## src/rtl/sram2rw_port_arbiter.sv

```systemverilog
// sram2rw_port_arbiter: round-robin sharing of a dual-port 64x8 SRAM macro between NREQ requesters
module sram2rw_port_arbiter #(
  parameter int NREQ   = 4,
  parameter int ADDR_W = 6,
  parameter int DATA_W = 8
) (
  input  logic                     clock,
  input  logic                     reset,
  input  logic [NREQ-1:0]          req_valid,
  output logic [NREQ-1:0]          req_ready,
  input  logic [NREQ-1:0]          req_write,
  input  logic [NREQ*ADDR_W-1:0]   req_addr,
  input  logic [NREQ*DATA_W-1:0]   req_wdata,
  output logic [NREQ-1:0]          resp_valid,
  output logic [NREQ*DATA_W-1:0]   resp_rdata,
  output logic                     mem_ce1,
  output logic                     mem_ce2,
  output logic                     mem_csb1,
  output logic                     mem_csb2,
  output logic                     mem_web1,
  output logic                     mem_web2,
  output logic                     mem_oeb1,
  output logic                     mem_oeb2,
  output logic [ADDR_W-1:0]        mem_a1,
  output logic [ADDR_W-1:0]        mem_a2,
  output logic [DATA_W-1:0]        mem_i1,
  output logic [DATA_W-1:0]        mem_i2,
  input  logic [DATA_W-1:0]        mem_o1,
  input  logic [DATA_W-1:0]        mem_o2
);
  localparam int IW = NREQ > 1 ? $clog2(NREQ) : 1;
  logic [ADDR_W-1:0] addr [NREQ];
  logic [DATA_W-1:0] wdata [NREQ];
  logic [IW-1:0] rr_q, rr_d, g1, g2, own1_q, own1_d, own2_q, own2_d;
  logic g1_v, g2_v, gr1, gr2, rv1_q, rv1_d, rv2_q, rv2_d;
  function automatic logic [IW-1:0] wrap_inc(input logic [IW-1:0] x);
    return (x == IW'(NREQ - 1)) ? '0 : x + 1'b1;
  endfunction
  assign mem_ce1 = clock;
  assign mem_ce2 = clock;
  // Unpack the per-requester address and write-data slices
  always_comb begin
    for (int i = 0; i < NREQ; i++) begin
      addr[i]  = req_addr[i*ADDR_W +: ADDR_W];
      wdata[i] = req_wdata[i*DATA_W +: DATA_W];
    end
  end
  // Circular search from rr_q: port 1 takes the first valid requester, port 2 the next one that does not collide with it
  always_comb begin
    logic [IW-1:0] jj;
    int j;
    g1_v = 1'b0;
    g1 = '0;
    g2_v = 1'b0;
    g2 = '0;
    for (int k = 0; k < NREQ; k++) begin
      j = int'(rr_q) + k;
      j = j >= NREQ ? j - NREQ : j;
      jj = IW'(j);
      if (!g1_v && req_valid[jj]) begin
        g1_v = 1'b1;
        g1 = jj;
      end else if (g1_v && !g2_v && req_valid[jj] &&
                   !(addr[jj] == addr[g1] && (req_write[jj] || req_write[g1]))) begin
        g2_v = 1'b1;
        g2 = jj;
      end
    end
  end
  // Drive grants, macro controls, next pointer and read-owner tracking; reset blanks every grant
  always_comb begin
    gr1 = g1_v & ~reset;
    gr2 = g2_v & ~reset;
    req_ready = '0;
    if (gr1) req_ready[g1] = 1'b1;
    if (gr2) req_ready[g2] = 1'b1;
    mem_csb1 = ~gr1;
    mem_web1 = ~(gr1 & req_write[g1]);
    mem_oeb1 = ~(gr1 & ~req_write[g1]);
    mem_a1   = gr1 ? addr[g1] : '0;
    mem_i1   = (gr1 && req_write[g1]) ? wdata[g1] : '0;
    mem_csb2 = ~gr2;
    mem_web2 = ~(gr2 & req_write[g2]);
    mem_oeb2 = ~(gr2 & ~req_write[g2]);
    mem_a2   = gr2 ? addr[g2] : '0;
    mem_i2   = (gr2 && req_write[g2]) ? wdata[g2] : '0;
    rr_d   = gr2 ? wrap_inc(g2) : gr1 ? wrap_inc(g1) : rr_q;
    rv1_d  = gr1 & ~req_write[g1];
    rv2_d  = gr2 & ~req_write[g2];
    own1_d = g1;
    own2_d = g2;
  end
  // Pointer and read-owner registers; reset drops in-flight responses
  always_ff @(posedge clock or posedge reset) begin
    if (reset) begin
      rr_q   <= '0;
      rv1_q  <= 1'b0;
      rv2_q  <= 1'b0;
      own1_q <= '0;
      own2_q <= '0;
    end else begin
      rr_q   <= rr_d;
      rv1_q  <= rv1_d;
      rv2_q  <= rv2_d;
      own1_q <= own1_d;
      own2_q <= own2_d;
    end
  end
  // Route each port's read data to the requester that owned it last cycle
  always_comb begin
    resp_valid = '0;
    resp_rdata = '0;
    for (int i = 0; i < NREQ; i++) begin
      if (rv1_q && own1_q == IW'(i)) begin
        resp_valid[i] = 1'b1;
        resp_rdata[i*DATA_W +: DATA_W] = mem_o1;
      end
      if (rv2_q && own2_q == IW'(i)) begin
        resp_valid[i] = 1'b1;
        resp_rdata[i*DATA_W +: DATA_W] = mem_o2;
      end
    end
  end
endmodule
```

## config.mk

```make
export PLATFORM = asap7
export DESIGN_NAME = sram2rw_port_arbiter
export DESIGN_NICKNAME = d
export VERILOG_FILES = /design/src/rtl/sram2rw_port_arbiter.sv
export SDC_FILE = /design/constraint.sdc
export NUM_CORES = 1
export LEC_CHECK = 0
export BUFFER_PORTS_ARGS = -buffer_cell BUFx4_ASAP7_75t_R
export CAP_MARGIN = 20
export CORE_AREA = 1 1 19.2 15.8
export CORNER = TC
export DETAILED_ROUTE_END_ITERATION = 10
export DIE_AREA = 0 0 20.2 16.8
export PLACE_DENSITY_LB_ADDON = 0.12
export SETUP_SLACK_MARGIN = 40.0
export SLEW_MARGIN = 10
export SYNTH_ARGS = -nofsm -noshare
export SYNTH_HDL_FRONTEND = slang
export SYNTH_SLANG_ARGS = --single-unit
```

## constraint.sdc

```tcl
# times in ps, capacitances in fF
create_clock -name clock -period 515 [get_ports clock]
set_input_delay 51.5 -clock clock [delete_from_list [all_inputs] [get_ports clock]]
set_output_delay 51.5 -clock clock [all_outputs]
set_load 3 [all_outputs]
```

Word level (Yosys, flattened, before mapping)
Cells that the tools add are included.
Cells by class
  muxes and demuxes: 108
  reductions and logical operators: 40
  bitwise logic cells: 24
  equality and inequality tests: 11
  $lt $le $gt $ge: 23
  add/sub/neg operators: 9
Operators by type and width (count)
  $mux 8: 14
  $mux 6: 18
  $bmux 6 s2: 8
  $mux 2: 18
  $ge 3x3->1 const B: 11
  $bmux 8 s2: 2
  $mux 1: 32
  $lt 2x3->1 const B: 9
  $logic_and 1x1->1: 26
  $bmux 1 s2: 12
  $not 2->3: 8
  $eq 6x6->1: 3
  $eq 2x2->1 const B: 6
  $not 1->1: 9
  $logic_not 1->1: 8
  $mux 4: 2
  $sub 2x1->2 const B: 4
  $add 2x2->3 const B: 2
  $and 1x1->1: 6
  $add 2x1->2 const B: 2
  $demux 1 s2: 2
  $eq 2x1->1 const B: 2
  $ge 2x1->1 const B: 2
  $logic_not 2->1: 2
  5 further kinds: 7
Storage, ports and cells
  word-level logic and storage cells: 220
  bits in registers: 8
  input bits: 82
  output and inout port bits: 76

Longest topological paths before layout
Gate-level depths: netlist of the first run.
  depth in word-level cells: 33
  gate-level depth with buffers: 16
  gate-level depth less buffers: 12

==> results_dict.tcl, run 1 <==
set metrics [dict create \
    status "finished with violations" \
    violations "setup timing" \
    track_usage_pct 10.35 \
    fin_crit_sh_pct 125.9 \
    drv_cap 0 \
    synthSimpleGateAreaFrac_pct 29.15 \
    die-width_um 20.20 \
    placementRows 54 \
    drc 0 \
    power_density_nw_per_um2 13990 \
    leakage_nw 112.3 \
    rsz0062_at_grt "true" \
    hold_viol_final 0 \
    rr_startpoint "rr_q[0]" \
    peakVddDrop_uv 4698 \
    cp-start-kind "flip-flop" \
    wl_m2_mm 1.246 \
    root_buffer "BUFx4" \
    route.m3.wl_mm 1.503 \
    synthArstFlopShare_pct 100.0 \
    ys_warn_count 1 \
    place_congestion 0.6066 \
    yosysTopAreaCell "OA211x2" \
    routedWlPerCell_um 2.853 \
    clock_skew_ps 2.813 \
    cp_max_fo 12 \
    final_util_pct 43.94 \
    io_pins 158 \
    cp-end-kind "primary output" \
    slew_violations 0 \
    syn-cell-area_sq_um 77.83 \
    cts.reportedPaths.clkPinSlew_ps 18 \
    grt_pass1_wl_mm 4.467 \
    vias_per_cell 8.147 \
    numPortBuffers 157 \
    area_growth_syn_to_layout_pct 49.36 \
    arrival_ps 597 \
    cts_buffers 3 \
    maxSlewHeadroom_pct 68.73 \
    synth_compound_area_share_pct 54.85 \
    rrSetupSlack_ps -27 \
    initial_core_util_pct 29.42 \
    finalSetupTns_ps -2643 \
    hold_path_class "input pin to asynchronous set/reset pin" \
    path_common_cell "BUFx6f" \
    critPathMaxStageDelay_ps 64 \
    nNetsFinal 1108 \
    via_count 9230 \
    cp-endpoint "mem_i2[7]" \
    core-area_sq_um 264.5 \
    synth_cell_types 47 \
    cp_slowest_cell "DFFASRHQNx1" \
    ys_ff_latch 8 \
    synth_top_area_share_pct 12.44 \
    die_y_um 16.80 \
    synth_area_per_cell_sq_um 0.1073 \
    nFillCells 1380 \
    clk_latency_ps 49 \
    firstDrtPassIters 4 \
    setup_viol 26 \
    synth_comb_area_leader "compound AO/OA/AOI/OAI gates" \
    critPathKind "flip-flop to primary output" \
    grt_max_degree 35 \
    synth.yosys.seq_area_share_pct 3.897 \
    setup_ws_ps -133.4 \
    antenna_left 0 \
    die_area_sq_um 339.4 \
    cts_max_level 1 \
    crit_start "rr_q[0]" \
    drt_iter0_markers 273 \
    reg2reg_to "rr_q[1]" \
    syn_inst 725 \
    crit_required_ps 464 \
    pre_cts_ws_ps -78.52 \
    n_antenna_cell 0 \
    synth_flop_cell "DFFASRHQNx1" \
    worstSetupPathDepth 17 \
    r2r.worst_path.cells 17 \
    dp_hpwl_mm 2.464 \
    synth_commonest_cells "OA211x2, AND2x2, AO21x1" \
    synth-xor-area-share_pct 1.442 \
    worst-path-buf-inv 6 \
    routed_wirelength_mm 3.232 \
    cp_cell_sequence "BUFx3 > BUFx6f > BUFx3 > NOR2x1 > AO21x1 > AO21x1 > BUFx6f > OR3x1 > NAND3x1 > AND5x1 > AO31x2 > OR4x1 > AND4x2 > INVx4 > OA211x2 > OA211x2 > BUFx6f" \
    cpLargestDelayFamily "simple AND/OR/NAND/NOR gates" \
    synthAdderAreaFrac_pct 0.3372 \
    grt_pass1_vias 7952 \
    drive_above_1_share_pct 62.93 \
    hold-worst-slack_ps 33.14 \
    synth_most_common_cell "OA211x2" \
    tightestPinTransition_ps 100.1 \
    max_freq_ghz 1.542 \
    ys_top_cells_by_area "OA211x2, AND2x2, AO21x1" \
    cts_tree "built" \
    grt_overflow 0 \
    cts_buffer_depth 2 \
    wl_m4_um 380 \
    fin_crit_ps 648.4 \
]
## cells by family (layout without fill, tap and decap cells)
family | after synthesis | in the layout
xor gates and xnor gates | 7 | 7
other | 1 | 8
AOI/OAI and AO/OA | 341 | 346
DFF | 8 | 8
adders and majority gates | 2 | 2
and+or+nand+nor | 245 | 246
buffers and inverters | 121 | 408
## registers in the layout, summed over array words and instances, names as in the netlist
register / count
own2_q: 2
own1_q: 2
rr_q: 2
rv1_q: 1
rv2_q: 1
## metrics by stage
step	cell area, sq um	power (mW)	instances
after detailed placement	107.4	1.413	1088
after global placement	107.4	1.404	1088
after floorplan	79.20	1.060	732
after global routing	116.2	1.675	1133
after CTS	109.8	1.480	1104
final	116.2	1.626	1133
## layout make-up
type                       count  area [sq um]  share of cell area, %
sequential                     8         3.033                  2.609
timing repair buffer         354         38.24                  32.90
clock buffer                   6        0.6269                 0.5393
multi-input combinational    601         68.39                  58.84
inverter                      47         2.333                  2.007
timing repair inverter         1        0.1166                 0.1003
tie                            8        0.3499                 0.3010
tap                          108         3.149                  2.709
## routing by layer
layer / share of wire (%) / global-route usage, % / vias to the layer above
M7: 0 / 0 / -
M6: 0 / 0 / 0
M5: 3.1 / 1.596 / 0
M4: 12 / 2.299 / 105
M3: 47 / 21.03 / 746
M2: 39 / 25.01 / 5010
M1: - / - / 3369
## worst min path at each step
stage,startpoint,to,slack [ps],cells after the start
after global routing,reset,own1_q[1],36,2
after detailed placement,clock,mem_ce1,74,1
after floorplan,reset,own1_q[0],51,1
after global placement,clock,mem_ce1,74,1
final,reset,rv2_q,33,2
after CTS,reset,rv2_q,33,2
## report_power, final
group	switching (mW)	internal, mW	total (mW)	leakage [nW]
clock	0.0152	0.0209	0.0361	0.733
sequential	0.00952	0.0288	0.0383	1.37
combinational	0.725	0.826	1.55	110
total	0.750	0.876	1.63	112
## what timing repair did
| item | 4_1_cts | 5_1_grt |
|---|---|---|
| gates resized for setup | 28 | 107 |
| endpoints found under the hold margin | 0 | 0 |
| endpoints found under the setup margin | 41 | 42 |
| setup buffers | 7 | 17 |
| hold buffers | 0 | 0 |
| pin swaps | 10 | 43 |
| gates cloned | 5 | 12 |
## placed cells by master (no fill, tap or decap), types with 5 or more instances in the layout
master       synthesis  routed
AO21x1              71      66
OAI21x1             10      10
BUFx6f               1      65
NAND3x1              5       5
AO211x2             20      20
OA31x2               4       5
OA21x2              42      42
BUFx3               20     150
BUFx12f              0       9
INVx1               42      36
AO22x1              34      34
NAND2x1             40      40
OA211x2             83      85
XNOR2x2              6       6
AND4x1              11      11
AND3x1              27      26
DFFASRHQNx1          8       8
NOR2x1              14      12
AND2x2              81      76
OR3x1               40      40
BUFx4                0     131
AO221x1              9       9
OR4x1               10      10
AND2x4               1       7
AOI21x1             22      23
AO21x2               0       5
AOI211x1            19      19
AO32x1               5       5
TIEHIx1              1       8
INVx2                4       6
Power figures use the tool's default switching activity.
==> run 2: changes to the inputs <==
Clock period 515 ps to 549 ps, I/O delays scaled along.
==> run 2 against run 1 <==
  * The flow still finishes with violations (setup timing)
  * Sequential cell count did not move
  * Sequential share of layout area rose by 0.19 points
  * Register-to-register slack gained 59 ps
  * Die area stayed put
  * Sequential power is 8.1% lower
==> results_dict.tcl, run 2 (synthesis results as in run 1) <==
set metrics [dict create \
    status "finished with violations" \
    violations "setup timing" \
    routed_wirelength_mm 3.001 \
    rrSetupSlack_ps 32 \
    cp-end-kind "primary output" \
    die_y_um 16.80 \
    combPwrFrac_pct 95.3 \
    p_switching_uw 661.4 \
    arrival_ps 596 \
    seqPwrFrac_pct 2.5 \
    setup_ws_ps -102.1 \
    clock_skew_ps 1.926 \
    initial_core_util_pct 29.42 \
    grt_max_degree 34 \
    power_density_nw_per_um2 12910 \
    p_int_uw 737.0 \
    dp_hpwl_mm 2.364 \
    cts_buffers 3 \
    grt_pass1_wl_mm 4.256 \
    power.share.switching_pct 47.30 \
    hold_viol_final 0 \
    numPortBuffers 157 \
    finalSetupTns_ps -1905 \
    reg2reg_to "rr_q[1]" \
    drive_above_1_share_pct 60.12 \
    top_regs "own1_q: 2 flops, own2_q: 2 flops, rr_q: 2 flops" \
    drv_cap 0 \
    fin_crit_sh_pct 118.6 \
    nFillCells 1383 \
    rr_startpoint "rr_q[0]" \
    nNetsFinal 1046 \
    mostFrequentLayoutCell "BUFx4" \
    root_buffer "BUFx4" \
    vias_per_cell 8.120 \
    n_antenna_cell 0 \
    grt_overflow 0 \
    peakVddDrop_uv 2929 \
    dp_cells 1049 \
    io_pins 158 \
    cts.reportedPaths.clkPinSlew_ps 15 \
    hold_path_class "input pin to asynchronous set/reset pin" \
    setup_viol 21 \
    cts_tree "built" \
    die-width_um 20.20 \
    place_congestion 0.6134 \
    cts_buffer_depth 2 \
    cts_max_level 1 \
    tightestPinTransition_ps 99.92 \
    drt_iter0_markers 217 \
    slew_violations 0 \
    die_area_sq_um 339.4 \
    placementRows 54 \
    hold-worst-slack_ps 37.80 \
    via_count 8696 \
    r2r.worst_path.cells 15 \
    grt_pass1_vias 7623 \
    final_util_pct 40.93 \
    routedWlPerCell_um 2.802 \
    fin_crit_ps 651.1 \
    hold_buffers 0 \
    rsz0062_at_grt "true" \
    track_usage_pct 9.786 \
    area_growth_syn_to_layout_pct 39.14 \
    critPathKind "flip-flop to primary output" \
    max_freq_ghz 1.536 \
    cp-start-kind "flip-flop" \
    stdcell_count 1071 \
    clock_power_share_pct 2.2 \
    firstDrtPassIters 4 \
    final_cell_mix "BUFx4, BUFx3, OA211x2, AND2x2, AO21x1" \
    cp_max_fo 16 \
    leakage_nw 100.2 \
    antenna_left 0 \
    maxSlewHeadroom_pct 68.78 \
    core-area_sq_um 264.5 \
    clk_latency_ps 47 \
    drc 0 \
    crit_required_ps 494 \
]
## run 2: cell count changes in the layout (fill, tap and decap cells not counted), moves of 2 or more
| cell | change |
|---|---|
| NAND2x1 | -2 |
| AO21x1 | +4 |
| INVx1 | +3 |
| OA211x2 | -2 |
| BUFx4 | +29 |
| BUFx12f | -4 |
| INVx3 | -2 |
| BUFx3 | -52 |
| AO21x2 | -3 |
| BUFx6f | -32 |
| NAND2x2 | +2 |
## run 2: timing repair
action                     CTS  global route
hold endpoints to repair     0             0
pin swaps                    7             5
gates cloned                 1             7
setup endpoints to repair   38            38
gates resized for setup     21            23
setup buffers                4             6
## run 2: routing by layer
metal	part of all wire, %	vias up	track usage, %	wire length (um)
M1	-	3238	-	-
M2	40	4706	23.77	1186
M3	46	653	19.58	1377
M4	11	99	2.357	344
M5	3.1	0	1.548	93
M6	0	0	0	0
M7	0	-	0	0
## run 2: worst max-delay path by stage
| stage | slack (ps) | to | start | cells after the start |
|---|---|---|---|---|
| final | -102 | mem_i2[0] | rr_q[0] | 16 |
| after detailed placement | -51 | mem_i2[4] | rr_q[1] | 14 |
| after global routing | -113 | mem_i2[0] | rr_q[0] | 16 |
| after CTS | -94 | mem_i2[0] | rr_q[0] | 15 |
| after global placement | -49 | mem_i2[2] | rr_q[1] | 14 |
| after floorplan | -7 | mem_i2[0] | rr_q[0] | 14 |
## run 2: through the flow
step	area [sq um]	worst slack, ps	power [mW]
floorplan	79.10	-6.710	0.9920
CTS	105.7	-94.29	1.347
finish	108.3	-102.1	1.398
detailed placement	104.1	-51.47	1.306
global route	108.3	-113.2	1.448
global placement	104.1	-48.58	1.297
## run 2: worst max-delay path, stage by stage, from the launching register on
cell and delay [ps]:
DFFASRHQNx1 59, BUFx6f 24, BUFx6f 23, BUFx12f 23
NAND2x1 10, OA211x2 38, OR2x2 27, OA211x2 36
AO21x1 23, OR5x1 56, OAI21x1 23, OR3x1 21
AND4x2 46, INVx4 12, OA211x2 51, OA211x2 39
BUFx4 29
## run 2: area by class of cell
| class | count | area, sq um | area share, % |
|---|---|---|---|
| Tie cell | 8 | 0.3499 | 0.3231 |
| Multi-Input combinational cell | 599 | 67.93 | 62.73 |
| Clock buffer | 6 | 0.5832 | 0.5386 |
| Timing Repair Buffer | 295 | 30.98 | 28.61 |
| Sequential cell | 8 | 3.033 | 2.801 |
| Tap cell | 108 | 3.149 | 2.908 |
| Inverter | 47 | 2.260 | 2.087 |
## run 2: power groups by stage
stage / sequential [mW] / combinational [mW] / clock (mW)
2_1_floorplan: 0.0374 / 0.945 / 0.00925
3_3_place_gp: 0.0354 / 1.25 / 0.0120
3_5_place_dp: 0.0354 / 1.26 / 0.0120
4_1_cts: 0.0351 / 1.28 / 0.0314
5_1_grt: 0.0357 / 1.38 / 0.0329
6_report: 0.0352 / 1.33 / 0.0309
